<file path="config.mk">
export PLATFORM = ihp-sg13g2
export DESIGN_NAME = condicionador_de_entradas
export DESIGN_NICKNAME = d
export VERILOG_FILES = /design/src/rtl/condicionador_de_entradas.sv
export SDC_FILE = /design/constraint.sdc
export NUM_CORES = 1
export LEC_CHECK = 0
export ABC_AREA = 0
export BUFFER_PORTS_ARGS = -buffer_cell sg13g2_buf_2
export CAP_MARGIN = 20
export CORE_MARGIN = 20
export CORE_UTILIZATION = 61
export CTS_CLUSTER_SIZE = 7
export DETAILED_ROUTE_END_ITERATION = 10
export PLACE_DENSITY_LB_ADDON = 0.2
export SETUP_SLACK_MARGIN = 0.3
export SLEW_MARGIN = 25
export SYNTH_ARGS = -nofsm -noshare
export SYNTH_HDL_FRONTEND = slang
export SYNTH_SLANG_ARGS = --single-unit
</file>
<file path="constraint.sdc">
create_clock -name Clock -period 8.5 [get_ports Clock]
set_input_delay 2.55 -clock Clock [delete_from_list [all_inputs] [get_ports Clock]]
set_output_delay 2.55 -clock Clock [all_outputs]
set_load 0.02 [all_outputs]
</file>
<file path="src/rtl/condicionador_de_entradas.sv">
// Input conditioner: synchronizes and debounces eight switches and four active-low
// buttons, exposes them as two 6-bit groups and pulses one event flag per group on change.
module condicionador_de_entradas #(
    parameter int DEBOUNCE_CYCLES = 50000
) (
    input  logic       Clock,
    input  logic       Reset,
    input  logic       CH0,
    input  logic       CH1,
    input  logic       CH2,
    input  logic       CH3,
    input  logic       CH4,
    input  logic       CH5,
    input  logic       CH6,
    input  logic       CH7,
    input  logic       BTN0,
    input  logic       BTN1,
    input  logic       BTN2,
    input  logic       BTN3,
    output logic [2:0] User0,
    output logic [2:0] Func0,
    output logic [2:0] User1,
    output logic [2:0] Func1,
    output logic       Evento0,
    output logic       Evento1
);

    localparam int NUM_IN = 12;
    // Bit order: [7:0] = CH7..CH0, [11:8] = BTN3..BTN0; buttons idle high.
    localparam logic [NUM_IN-1:0] REST_LEVEL  = 12'hF00;
    localparam logic [NUM_IN-1:0] GROUP0_MASK = 12'h30F;
    localparam logic [15:0]       LAST_COUNT  = 16'(DEBOUNCE_CYCLES - 1);

    logic [NUM_IN-1:0] raw;
    logic [NUM_IN-1:0] sync_p0;
    logic [NUM_IN-1:0] sync_p1;
    logic [NUM_IN-1:0] stable;
    logic [NUM_IN-1:0] differ;
    logic [NUM_IN-1:0] accept;
    logic [15:0]       cnt [NUM_IN];
    logic              evt0;
    logic              evt1;

    function automatic logic [15:0] next_count(input logic diff, input logic at_last,
                                               input logic [15:0] count);
        if (!diff || at_last) begin
            return 16'd0;
        end
        return count + 16'd1;
    endfunction

    assign raw = {BTN3, BTN2, BTN1, BTN0, CH7, CH6, CH5, CH4, CH3, CH2, CH1, CH0};

    // Stage p0/p1: two-flop synchronizer on every raw input
    always_ff @(posedge Clock or posedge Reset) begin
        if (Reset) begin
            sync_p0 <= REST_LEVEL;
            sync_p1 <= REST_LEVEL;
        end else begin
            sync_p0 <= raw;
            sync_p1 <= sync_p0;
        end
    end

    assign differ = sync_p1 ^ stable;

    always_comb begin
        accept = '0;
        for (int i = 0; i < NUM_IN; i++) begin
            accept[i] = differ[i] && (cnt[i] == LAST_COUNT);
        end
    end

    // Debounce stage: a level is accepted on the DEBOUNCE_CYCLES-th consecutive differing cycle
    always_ff @(posedge Clock or posedge Reset) begin
        if (Reset) begin
            stable <= REST_LEVEL;
            for (int i = 0; i < NUM_IN; i++) begin
                cnt[i] <= 16'd0;
            end
            evt0 <= 1'b0;
            evt1 <= 1'b0;
        end else begin
            stable <= stable ^ accept;
            for (int i = 0; i < NUM_IN; i++) begin
                cnt[i] <= next_count(differ[i], accept[i], cnt[i]);
            end
            evt0 <= |(accept & GROUP0_MASK);
            evt1 <= |(accept & ~GROUP0_MASK);
        end
    end

    assign User0   = {stable[0], stable[1], stable[2]};
    assign Func0   = {stable[3], ~stable[8], ~stable[9]};
    assign User1   = {stable[4], stable[5], stable[6]};
    assign Func1   = {stable[7], ~stable[10], ~stable[11]};
    assign Evento0 = evt0;
    assign Evento1 = evt1;

endmodule

</file>
<file path="ihp-sg13g2_excerpts/config.mk">
# Some lines of ihp-sg13g2/config.mk
# A value set with ?= is a default, which the design's own settings replace.
export DONT_USE_CELLS += \
sg13g2_lgcp_1 \
sg13g2_sighold \
sg13g2_slgcp_1 \
sg13g2_dfrbp_2
export CORE_MARGIN ?= 17.5
export PLACE_DENSITY ?= 0.65
export MIN_ROUTING_LAYER    ?= Metal2
export MAX_ROUTING_LAYER    ?= Metal5
</file>
<file path="ihp-sg13g2_excerpts/tech.lef">
# Some lines of ihp-sg13g2/lef/sg13g2_tech.lef
LAYER Metal2
  TYPE ROUTING ;
  DIRECTION VERTICAL ;
  PITCH 0.48 ;
  WIDTH 0.20 ;
END Metal2
LAYER Metal3
  TYPE ROUTING ;
  DIRECTION HORIZONTAL ;
  PITCH 0.42 ;
  WIDTH 0.20 ;
END Metal3
LAYER Metal4
  TYPE ROUTING ;
  DIRECTION VERTICAL ;
  PITCH 0.48 ;
  WIDTH 0.20 ;
END Metal4
LAYER Metal5
  TYPE ROUTING ;
  DIRECTION HORIZONTAL ;
  PITCH 0.42 ;
  WIDTH 0.20 ;
END Metal5
# Some lines of ihp-sg13g2/lef/sg13g2_stdcell.lef
SITE CoreSite
  CLASS CORE ;
  SIZE 0.48 BY 3.78 ;
END CoreSite
</file>
<file path="ihp-sg13g2_excerpts/setRC.tcl">
# Some lines of ihp-sg13g2/setRC.tcl
# kohm/um and pF/um, for estimates until the routed wires are extracted.
set_layer_rc -layer Metal2 -resistance 2.53519E-03 -capacitance 1.69121E-04
set_layer_rc -layer Metal3 -resistance 1.54329E-03 -capacitance 1.82832E-04
set_layer_rc -layer Metal4 -resistance 6.31424E-04 -capacitance 1.66454E-04
set_layer_rc -layer Metal5 -resistance 6.84051E-04 -capacitance 8.57431E-05
set_wire_rc -signal -resistance 2.07259E-03 -capacitance 1.73072E-04
set_wire_rc -clock -resistance 2.48603E-03 -capacitance 1.44812E-04
</file>
<file path="ihp-sg13g2_excerpts/cells.lib">
/* Parts of the Liberty data used for synthesis and timing (excerpt, values as in the source). It
   holds, for a selection of cell families, the type with the most total area after synthesis of run
   1. It also covers part of the worst setup path after synthesis of run 1. Some of that path's arcs
   have their delay table, with only the index points near the path's slews and loads. The other
   tables are samples, cut to their first index points. Other cells, attributes and tables are
   omitted. */
/* ihp-sg13g2/lib/sg13g2_stdcell_typ_1p20V_25C.lib */
library (sg13g2_stdcell_typ_1p20V_25C) {
  delay_model : table_lookup;
  capacitive_load_unit (1,pf);
  leakage_power_unit : "1pW";
  time_unit : "1ns";
  voltage_unit : "1V";
  nom_temperature : 25;
  nom_voltage : 1.2;
  operating_conditions (sg13g2_stdcell_typ_1p20V_25C) {
    process : 1;
    temperature : 25;
    voltage : 1.2;
  }
  power_lut_template (POWER_7x7ds1) {
    variable_1 : input_transition_time;
    variable_2 : total_output_net_capacitance;
  }
  lu_table_template (TIMING_DELAY_7x7ds1) {
    variable_1 : input_net_transition;
    variable_2 : total_output_net_capacitance;
  }
  power_lut_template (passive_POWER_7x1ds1) {
    variable_1 : input_transition_time;
  }
  cell (sg13g2_buf_1) {
    area : 7.2576;
    pin (X) {
      direction : "output";
      function : "A";
      timing () {
        related_pin : "A";
        timing_sense : positive_unate;
        timing_type : combinational;
        cell_rise (TIMING_DELAY_7x7ds1) {
          index_1 ("0.0186, 0.0966, 0.174");
          index_2 ("0.001, 0.0234");
          values ( \
            "0.0497009, 0.115315", \
            "0.0829743, 0.149228", \
            "0.103788, 0.170779" \
          );
        }
      }
    }
    pin (A) {
      direction : "input";
      capacitance : 0.00226339;
    }
  }
  cell (sg13g2_dfrbpq_1) {
    area : 48.9888;
    cell_leakage_power : 510.516;
    pin (Q) {
      direction : "output";
      function : "IQ";
      timing () {
        related_pin : "CLK";
        timing_sense : non_unate;
        timing_type : rising_edge;
        cell_rise (TIMING_DELAY_7x7ds1) {
          index_1 ("0.0186, 0.0966");
          index_2 ("0.001, 0.0234");
          values ( \
            "0.156312, 0.221556", \
            "0.193883, 0.259702" \
          );
        }
      }
    }
    pin (CLK) {
      direction : "input";
      capacitance : 0.00276968;
      internal_power () {
        rise_power (passive_POWER_7x1ds1) {
          index_1 ("0.0186, 0.0966");
          values ( \
            "0.0110468, 0.0106605" \
          );
        }
      }
    }
    pin (D) {
      direction : "input";
      capacitance : 0.00141962;
    }
    pin (RESET_B) {
      direction : "input";
      capacitance : 0.00508666;
    }
    ff (IQ,IQN) {
      clear : "RESET_B'";
      clocked_on : "CLK";
      next_state : "D";
    }
  }
  cell (sg13g2_nor2_1) {
    area : 7.2576;
    cell_leakage_power : 82.9235;
    pin (Y) {
      direction : "output";
      function : "!(A+B)";
    }
    pin (A) {
      direction : "input";
      capacitance : 0.00304068;
    }
    pin (B) {
      direction : "input";
      capacitance : 0.00291906;
    }
  }
  cell (sg13g2_xor2_1) {
    area : 14.5152;
    cell_leakage_power : 184.817;
    pin (X) {
      direction : "output";
      function : "(A^B)";
      internal_power () {
        related_pin : "B";
        rise_power (POWER_7x7ds1) {
          index_1 ("0.0186, 0.0966, 0.174");
          index_2 ("0.001, 0.0234");
          values ( \
            "0.00742155, 0.00698425", \
            "0.00669373, 0.00663575", \
            "0.00653117, 0.00655329" \
          );
        }
      }
    }
    pin (A) {
      direction : "input";
      capacitance : 0.00574527;
    }
    pin (B) {
      direction : "input";
      capacitance : 0.00513561;
    }
  }
}
</file>
# The excerpt's cells in the synthesized netlist of run 1
[synth_cells_by_type] cell_type="dfrbpq_1" count=230 total_area_um2=11267.4
[synth_cells_by_type] cell_type="xor2_1" count=102 total_area_um2=1480.6
[synth_cells_by_type] cell_type="nor2_1" count=203 total_area_um2=1473.3
[synth_cells_by_type] cell_type="buf_1" count=14 total_area_um2=101.6
[synth_cells_by_type] cell_type="other types (25)" count=497 total_area_um2=5396.0
[synth_cells_by_type] cell_type="all cells" count=1046 total_area_um2=19718.9

# Worst setup path after synthesis of run 1, arc by arc
# Ideal clock, no wire load.
[synth_path_start] kind="register to output" launch_clock_arrival_ns=0.0000
[synth_arcs] cell_type="dfrbpq_1" pins="CLK to Q" edge_in_out="rise to rise" input_slew_ns=0.0000 fanout=3 output_load_pF=0.0139 arc_delay_ns=0.1849 t_out_ns=0.1849
[synth_arcs] cell_type="buf_1" pins="A to X" edge_in_out="rise to rise" input_slew_ns=0.0667 fanout=1 output_load_pF=0.0200 arc_delay_ns=0.1262 t_out_ns=0.3111
[synth_path_end] arrival_ns=0.3111 t_required_ns=5.9500 slack_ns=5.6389

==> metrics.yaml, run 1 <==
startpoint: "Reset"
yosysTopAreaCellShare_pct: 57.1
coreArea_um2: 31200
wirelength_um: 24500
setup_viol: 0
hold_path.class: "reg -> reg"
synth_compound_area_share_pct: 0.386
synthSimpleGateAreaFrac_pct: 22.9
firstDrtPassIters: 4
drt-initial-drc-count: 244
ys_ff_latch: 230
rsz0062_at_grt: "false"
cts_root_buf: "buf_8"
grt_max_degree: 9
grt_antenna_before_repair: 0
synthXorXnorAreaFrac_pct: 14.6
yosys.cell_count.top_type: "dfrbpq_1"
worstPathMaxFanout: 8
h-tree-depth: 3
criticalPathCategory: "in -> async"
crit_family: "buffers and inverters"
grt_overflow: 0
synth_common_cells: "dfrbpq_1, nor2_1, xor2_1, xnor2_1, nand2_1"
slowest_delay_ns: 0.26
synth_area_leaders: "dfrbpq_1, xor2_1, nor2_1, xnor2_1, nand2_1"
cp_num_buf_inv: 6
port_buffers: 27
ctsResizeCount: 0
clock_skew_ns: 0.00552
syn_avg_cell_area_um2: 18.9
worst_slew_pin_slew_ns: 0.461
grt_pass1_wl_um: 41300
io_pins: 28
finalCritPeriodShare_pct: 41.7
clk_latency_ns: 0.30
yosysSeqAreaShare_pct: 57.1
path_clk_slew_ns: 0.02
placement_rows: 46
drive_above_1_share_pct: 8.84
crit_required_ns: 8.61
status: "completed"
synth_mux_area_share_pct: 0.276
final_core_util_pct: 69.4
routabilityCongestion: 0.470
p_leak_nw: 736
tapcell.inserted: 0
yosysWarningCount: 1
cts_buffer_depth: 3
critPathSlowestCell: "buf_1"
num_vias: 6622
detail_route.wl_per_cell_um: 21.8
gr-usage-all-layers_pct: 6.96
mappedNetlistNets: 1060
cpMostUsedCell: "buf_1"
place_hpwl_um: 17700
maxCapViolCount: 0
min-delay-start: "sync_p0[6]"
drc: 0
ir_drop_mv: 1.67
critPathCaptureType: "async pin"
synthFlopType: "dfrbpq_1"
slew-limit-headroom_pct: 81.6
max_freq_mhz: 282
tns_ns: 0
maxSlewViolCount: 0
finalCriticalPeriod_ns: 3.54
antenna_cells: 0
crit_arrival_ns: 3.66
timing.rr.start: "cnt[176]"
cts_sinks: 230
cts_tree: "done"
yosysTopAreaCell: "dfrbpq_1"
ant_nets: 0
initial_utilization_pct: 63.2
hold_buffers: 0
crit_path_start_kind: "primary input"
power.density_nw_per_um2: 121
hold_violations: 0
cts_setup_buffers: 0
fin_nets: 1128
cts_buffers: 42
syn-cell-area_um2: 19700
syn_to_final_growth_pct: 9.82
syn_inst: 1046
synth.distinct_cells: 29
die_area_um2: 48300
routed_via_density: 5.91
die_h_um: 220
drv_fanout: 0
path_cells: "buf_2, inv_1, buf_1, buf_1, buf_1, buf_1"
die_x_um: 220
synth_comb_area_leader: "simple AND/OR/NAND/NOR gates"
grt_pass1_vias: 6946
[layer usage]
layer	vias to the layer above	wire [µm]	track usage (%)
Metal1	3718	-	-
Metal2	2859	14000	17.4
Metal3	45	10300	11.1
Metal4	0	154	0
Metal5	-	0	0
[placed cells by master, fill, tap and decap left out]
| cell | netlist | layout |
|---|---|---|
| a21o_1 | 1 | 1 |
| a21oi_1 | 6 | 6 |
| and2_1 | 22 | 22 |
| and3_1 | 3 | 3 |
| and4_1 | 10 | 10 |
| buf_1 | 14 | 53 |
| buf_16 | 0 | 40 |
| buf_2 | 19 | 27 |
| buf_8 | 13 | 9 |
| dfrbpq_1 | 230 | 230 |
| inv_1 | 39 | 40 |
| mux2_1 | 3 | 3 |
| nand2_1 | 78 | 78 |
| nand2_2 | 3 | 3 |
| nand2b_1 | 12 | 12 |
| nand3_1 | 51 | 51 |
| nand4_1 | 50 | 50 |
| nor2_1 | 203 | 203 |
| nor2_2 | 8 | 8 |
| nor2b_1 | 7 | 7 |
| nor3_1 | 24 | 24 |
| nor3_2 | 2 | 2 |
| nor4_1 | 16 | 16 |
| nor4_2 | 10 | 10 |
| o21ai_1 | 1 | 1 |
| or2_1 | 8 | 8 |
| or4_1 | 5 | 5 |
| xnor2_1 | 96 | 96 |
| xor2_1 | 102 | 102 |
[layout make-up]
class	instances	area, µm²
fillers	1365	9560
repair buffers	80	630
inverters	39	212
multi-input cells	721	7510
clock buffers	49	2030
clock inverters	1	5.44
flip-flops and latches	230	11300
[worst paths after layout]
check | slack (ns) | endpoint | depth (start not counted)
hold / removal | 0.19 | sync_p1[6] | 0
min in group asynchronous | 2.53 | sync_p0[9] | 2
hold reg to reg | 0.19 | sync_p1[6] | 0
setup reg to reg | 6.83 | cnt[190] | 7
setup / recovery | 4.96 | cnt[179] | 6
max in group Clock | 5.30 | User0[1] | 1
[through the flow]
step           area [µm²]  setup WS, ns  total power, W  hold slack (ns)  std cells
6_report            21700          4.96         0.00262            0.189       1120
5_1_grt             21700          4.83         0.00268            0.193       1120
4_1_cts             21700          4.92         0.00263            0.186       1120
3_5_place_dp        19600          4.61         0.00155            0.184       1070
3_3_place_gp        19600          4.64         0.00155            0.184       1070
2_1_floorplan       19700          1.85         0.00156            0.184       1046
[kinds of logic after synthesis]
logic type	after synthesis
compound gates	8
xor+xnor	198
buf+inv	95
flops	230
mux	3
simple gates	512
[state kept, by name, indices dropped and copies added, names as in the netlist]
register and flops:
cnt 192, Evento1 1, Evento0 1, stable 12, sync_p1 12, sync_p0 12
[power breakdown]
part / internal, W / switching, W
combinational: 0.0000139 / 0.0000276
clock: 0.000758 / 0.000327
sequential: 0.00148 / 0.0000113
total: 0.00226 / 0.000366
(Power assumes the default switching activity.)
==> run 2: changes to the inputs <==
==> constraint.sdc (replaced) <==
create_clock -name Clock -period 3.3 [get_ports Clock]
set_input_delay 0.99 -clock Clock [delete_from_list [all_inputs] [get_ports Clock]]
set_output_delay 0.99 -clock Clock [all_outputs]
set_load 0.02 [all_outputs]
==> run 2 against run 1 <==
Critical path depth did not move. Largest cell class unchanged. Wire length fell by 1.5%. Final area barely moved. Power rose to 2.6 times the previous value. Non-clock buffer count rose by 1. Critical endpoint is now cnt[19]. Largest power group unchanged. Clock skew fell by 0.00075 ns. Sequential share of layout area barely moved. Flip-flop and latch count did not move.
==> metrics.yaml, run 2 (synthesis results as in run 1) <==
slew-limit-headroom_pct: 82.1  # +0.47 points
routabilityCongestion: 0.470  # about the same
crit_family: "buffers and inverters"
clk_latency_ns: 0.30  # about the same
coreArea_um2: 31200  # unchanged
die_x_um: 220  # unchanged
power_w: 0.00676  # +160%
place_hpwl_um: 17200  # -3.2%
tns_ns: 0  # unchanged
p_leak_nw: 744  # +1.1%
slowest_delay_ns: 0.22  # -0.04 ns
antenna_cells: 0  # unchanged
num_vias: 6663  # +0.62%
worst_slew_pin_slew_ns: 0.450  # -0.0117 ns
fin_nets: 1129  # +0.089%
drt-initial-drc-count: 275  # +13%
io_pins: 28  # unchanged
die_h_um: 220  # unchanged
worstPathMaxFanout: 8  # unchanged
rsz0062_at_grt: "false"
placement_rows: 46  # unchanged
h-tree-depth: 3  # unchanged
firstDrtPassIters: 4  # unchanged
port_buffers: 27  # unchanged
hold_violations: 0  # unchanged
power.density_nw_per_um2: 312  # +160%
cts_root_buf: "buf_8"
drive_above_1_share_pct: 9.19  # +0.35 points
maxCapViolCount: 0  # unchanged
final_common_cell: "dfrbpq_1"
hold_buffers: 0  # unchanged
top_register: "cnt"
grt_pass1_wl_um: 40500  # -2.0%
critPathCaptureType: "async pin"
path_cells: "buf_2, inv_4, buf_1, buf_1, buf_2, buf_1"
dr_wl_metal3_um: 10500  # +1.1%
wl_metal2_um: 13400  # -4.0%
crit_required_ns: 3.42  # -5.19 ns
cp_num_buf_inv: 6  # unchanged
fin_area_um2: 21700  # about the same
tapcell.inserted: 0  # unchanged
initial_utilization_pct: 63.2  # unchanged
route.metal4.wl_um: 237  # +54%
cts_sinks: 230  # unchanged
grt_pass1_vias: 6943  # -0.043%
largest_reg_flops: 192  # unchanged
final_cell_mix: "dfrbpq_1, nor2_1, xor2_1"
die_area_um2: 48300  # unchanged
drv_fanout: 0  # unchanged
routed_via_density: 5.94  # +0.53%
finalNonFillerCells: 1121  # +0.089%
ctsResizeCount: 0  # unchanged
criticalPathCategory: "in -> async"
maxSlewViolCount: 0  # unchanged
cpMostUsedCell: "buf_1"
nFillCells: 1325  # -2.9%
syn_to_final_growth_pct: 9.91  # about the same
cts_buffer_depth: 3  # unchanged
gr-usage-all-layers_pct: 6.78  # -0.18 points
setup_slack_ns: 1.57  # -3.39 ns
finalCriticalPeriod_ns: 1.73
grt_antenna_before_repair: 0  # unchanged
hold_path.class: "reg -> reg"
ir_drop_mv: 3.55  # +110%
grt_max_degree: 9  # unchanged
place_area_um2: 19600  # about the same
detail_route.wl_per_cell_um: 21.5  # -1.6%
setup_viol: 0  # unchanged
cts_tree: "done"
clock_skew_ns: 0.00477  # -0.000749 ns
max_freq_mhz: 577
crit_path_start_kind: "primary input"
finalCritPeriodShare_pct: 52.5
drc: 0  # unchanged
status: "completed"
path_clk_slew_ns: 0.02  # about the same
cts_setup_buffers: 0  # unchanged
pre_cts_ws_ns: 1.23  # -3.38 ns
placed_cells: 1071  # +0.093%
crit_arrival_ns: 1.86  # -1.80 ns
critPathSlowestCell: "buf_1"
cts_buffers: 42  # unchanged
ant_nets: 0  # unchanged
wirelength_um: 24100  # -1.5%
grt_overflow: 0  # unchanged
-- run 2: cell types whose count changed in the layout (fill, tap and decap cells not counted) --
| cell | previous run | this run |
|---|---|---|
| inv_4 | 0 | 1 |
| buf_2 | 27 | 30 |
| inv_1 | 40 | 39 |
| buf_1 | 53 | 51 |
-- run 2: layout make-up --
type	instances	area, µm²	area share (%)
Sequential cell	230	11300	52.0
Clock buffer	49	2030	9.35
Inverter	39	218	1.00
Timing Repair Buffer	81	642	2.96
Multi-Input combinational cell	721	7510	34.7
Clock inverter	1	5.44	0.0251
-- run 2: worst register-to-register path: stages, from the launching register on --
cell and delay, ns:
dfrbpq_1 0.22, nand4_1 0.36, or4_1 0.31, nor3_2 0.10, or2_1 0.13, buf_1 0.14
buf_1 0.18, nor2_1 0.08
-- run 2: per-stage QoR --
stage / hold WS, ns / util, %
3_5_place_dp: 0.184 / 62.9
5_1_grt: 0.193 / 69.4
6_report: 0.191 / 69.4
3_3_place_gp: 0.184 / 62.9
2_1_floorplan: 0.184 / -
4_1_cts: 0.191 / 69.4
-- run 2: worst paths after layout --
check	slack [ns]	endpoint	start	depth (start not counted)
setup / recovery	1.57	cnt[19]	Reset	6
setup reg to reg	1.66	cnt[92]	cnt[80]	7
max in group Clock	1.65	Func0[1]	stable[8]	1
hold reg to reg	0.19	sync_p1[2]	sync_p0[2]	0
min in group asynchronous	0.93	cnt[114]	Reset	2
hold / removal	0.19	sync_p1[2]	sync_p0[2]	0
-- run 2: report_power, final --
group,internal [W],switching [W]
Clock,0.00195,0.000847
Combinational,0.0000365,0.0000712
Sequential,0.00382,0.0000275
-- run 2: metal layers --
metal   up-vias  track usage (%)  share of wire (%)
Metal1     3731                -                  -
Metal2     2878             17.1                 56
Metal3       54             10.7                 43
Metal4        0                0               0.98
Metal5        -                0                  0
==> run 3: changes to the inputs <==
==> constraint.sdc (replaced) <==
create_clock -name Clock -period 1.7 [get_ports Clock]
set_input_delay 0.51 -clock Clock [delete_from_list [all_inputs] [get_ports Clock]]
set_output_delay 0.51 -clock Clock [all_outputs]
set_load 0.02 [all_outputs]
==> run 3 against run 2 <==
Sequential power increased by 94%. Clock skew increased by 0.00094 ns. Critical path type is now reg -> reg. Utilization increased by 0.85 points. Highest routed layer unchanged.
==> metrics.yaml, run 3 (synthesis results as in run 1) <==
antenna_cells: 0  # unchanged
detail_route.wl_per_cell_um: 21.9  # +2.1%
worst_slew_pin_slew_ns: 0.327  # -0.123 ns
crit_family: "simple AND/OR/NAND/NOR gates"
clock_skew_ns: 0.00570  # +0.000937 ns
h-tree-depth: 3  # unchanged
cts_sinks: 230  # unchanged
wirelength_um: 25200  # +4.4%
p_leak_nw: 734  # -1.3%
grt_antenna_before_repair: 0  # unchanged
pwr-share-clk_pct: 41.4  # about the same
crit_required_ns: 1.88  # -1.54 ns
path_cells: "nand4_1, buf_1, nor4_2, nand4_1, xor2_1, nor2_2"
maxCapViolCount: 0  # unchanged
cts_buffers: 42  # unchanged
finalNonFillerCells: 1146  # +2.2%
nFillCells: 1317  # -0.60%
coreArea_um2: 31200  # unchanged
grt_max_degree: 9  # unchanged
drive_above_1_share_pct: 10.4  # +1.2 points
maxSlewViolCount: 0  # unchanged
routed_via_density: 6.01  # +1.2%
ant_nets: 0  # unchanged
clk_latency_ns: 0.30  # about the same
grt_overflow: 0  # unchanged
max_freq_mhz: 766
power_switching_w: 0.00185  # +95%
port_buffers: 27  # unchanged
placed_cells: 1087  # +1.5%
pwr-share-comb_pct: 1.7  # about the same
finalCriticalPeriod_ns: 1.30
die_x_um: 220  # unchanged
grt_pass1_wl_um: 42200  # +4.3%
power.density_nw_per_um2: 599  # +92%
routabilityCongestion: 0.475  # +1.1%
grt_pass1_vias: 7168  # +3.2%
drv_fanout: 0  # unchanged
cpMostUsedCell: "nand4_1"
power_w: 0.0131  # +94%
p_sw_share_pct: 14.0  # +0.044 points
place_hpwl_um: 18200  # +6.3%
die_area_um2: 48300  # unchanged
top_register: "cnt"
die_h_um: 220  # unchanged
drt-initial-drc-count: 242  # -12%
cts_buffer_depth: 3  # unchanged
hold_path.class: "reg -> reg"
critPathSlowestCell: "nor4_2"
largest_reg_flops: 192  # unchanged
fin_nets: 1154  # +2.2%
drc: 0  # unchanged
status: "completed"
ir_drop_mv: 7.08  # +99%
crit_path_start_kind: "flop"
cts_root_buf: "buf_8"
p_int_w: 0.0113  # +94%
cp_num_buf_inv: 1  # -5
hold_violations: 0  # unchanged
final_common_cell: "dfrbpq_1"
num_vias: 6893  # +3.5%
gr-usage-all-layers_pct: 7.04  # +0.26 points
slowest_delay_ns: 0.25  # +0.03 ns
path_clk_slew_ns: 0.02  # about the same
tapcell.inserted: 0  # unchanged
criticalPathCategory: "reg -> reg"
syn_to_final_growth_pct: 11.3
slew-limit-headroom_pct: 87.0  # +4.9 points
crit_arrival_ns: 1.48  # -0.38 ns
cts_tree: "done"
placement_rows: 46  # unchanged
finalCritPeriodShare_pct: 76.8
critPathCaptureType: "flop"
firstDrtPassIters: 4  # unchanged
final_cell_mix: "dfrbpq_1, nor2_1, xor2_1"
initial_utilization_pct: 63.2  # unchanged
setup_viol: 0  # unchanged
io_pins: 28  # unchanged
power.share.sequential_pct: 56.9  # about the same
rsz0062_at_grt: "false"
tns_ns: 0  # unchanged
worstPathMaxFanout: 6  # -2
-- run 3: cell count changes in the layout (fill, tap and decap cells not counted) --
cell      change
inv_4         -1
buf_4         +3
inv_8         +1
buf_1        +10
nand2b_2      +1
nand2b_1      -1
buf_2        +10
buf_8         +2
-- run 3: stage by stage --
step | setup slack [ns] | hold WS [ns] | utilization [%] | cell area, µm²
after detailed placement | 0.315 | 0.184 | 63.5 | 19800
after CTS | 0.300 | 0.191 | 70.0 | 21800
final | 0.395 | 0.191 | 70.3 | 21900
after floorplan | 0.484 | 0.184 | - | 19700
after global placement | 0.327 | 0.184 | 63.5 | 19800
after global routing | 0.305 | 0.195 | 70.3 | 21900
-- run 3: worst paths after layout --
kind	start	to	slack (ns)	cells after the start
max	cnt[96]	cnt[111]	0.40	6
min	sync_p0[10]	sync_p1[10]	0.19	0
max reg2reg	cnt[96]	cnt[111]	0.40	6
min reg2reg	sync_p0[10]	sync_p1[10]	0.19	0
max in group asynchronous	Reset	cnt[15]	0.73	5
min in group asynchronous	Reset	cnt[174]	0.53	3
-- run 3: power by group through the flow --
| stage | Sequential (W) | Clock [W] | Combinational (W) |
|---|---|---|---|
| 2_1_floorplan | 0.00751 | 0 | 0.000183 |
| 3_3_place_gp | 0.00752 | 0 | 0.000223 |
| 3_5_place_dp | 0.00753 | 0 | 0.000229 |
| 4_1_cts | 0.00747 | 0.00549 | 0.000231 |
| 5_1_grt | 0.00748 | 0.00568 | 0.000254 |
| 6_report | 0.00747 | 0.00543 | 0.000226 |
-- run 3: final cells by class --
type,instances,area [µm²],share of cell area (%)
Timing Repair Buffer,106,896,4.09
Sequential cell,230,11300,51.4
Multi-Input combinational cell,721,7520,34.3
Clock inverter,1,5.44,0.0248
Inverter,39,225,1.03
Clock buffer,49,2030,9.24
-- run 3: what timing repair did --
action / in CTS / in global routing
gates resized for setup: 0 / 3
setup buffers: 0 / 9
hold buffers: 0 / 0
hold endpoints to repair: 0 / 0
endpoints found under the setup margin: 0 / 59
-- run 3: worst register-to-register path: cells and delay by family (launching register included) --
| kind | cells | stage delay, ns |
|---|---|---|
| buffers and inverters | 1 | 0.18 |
| xor gates and xnor gates | 1 | 0.14 |
| and+or+nand+nor | 4 | 0.65 |
| DFF | 1 | 0.22 |
-- run 3: layer usage --
layer | GRT usage (%) | wire length, µm | share of wire [%] | vias to the layer above
Metal1 | - | - | - | 3784
Metal2 | 17.9 | 14400 | 57 | 3044
Metal3 | 11.0 | 10500 | 42 | 65
Metal4 | 0 | 238 | 0.95 | 0
Metal5 | 0 | 0 | 0 | -
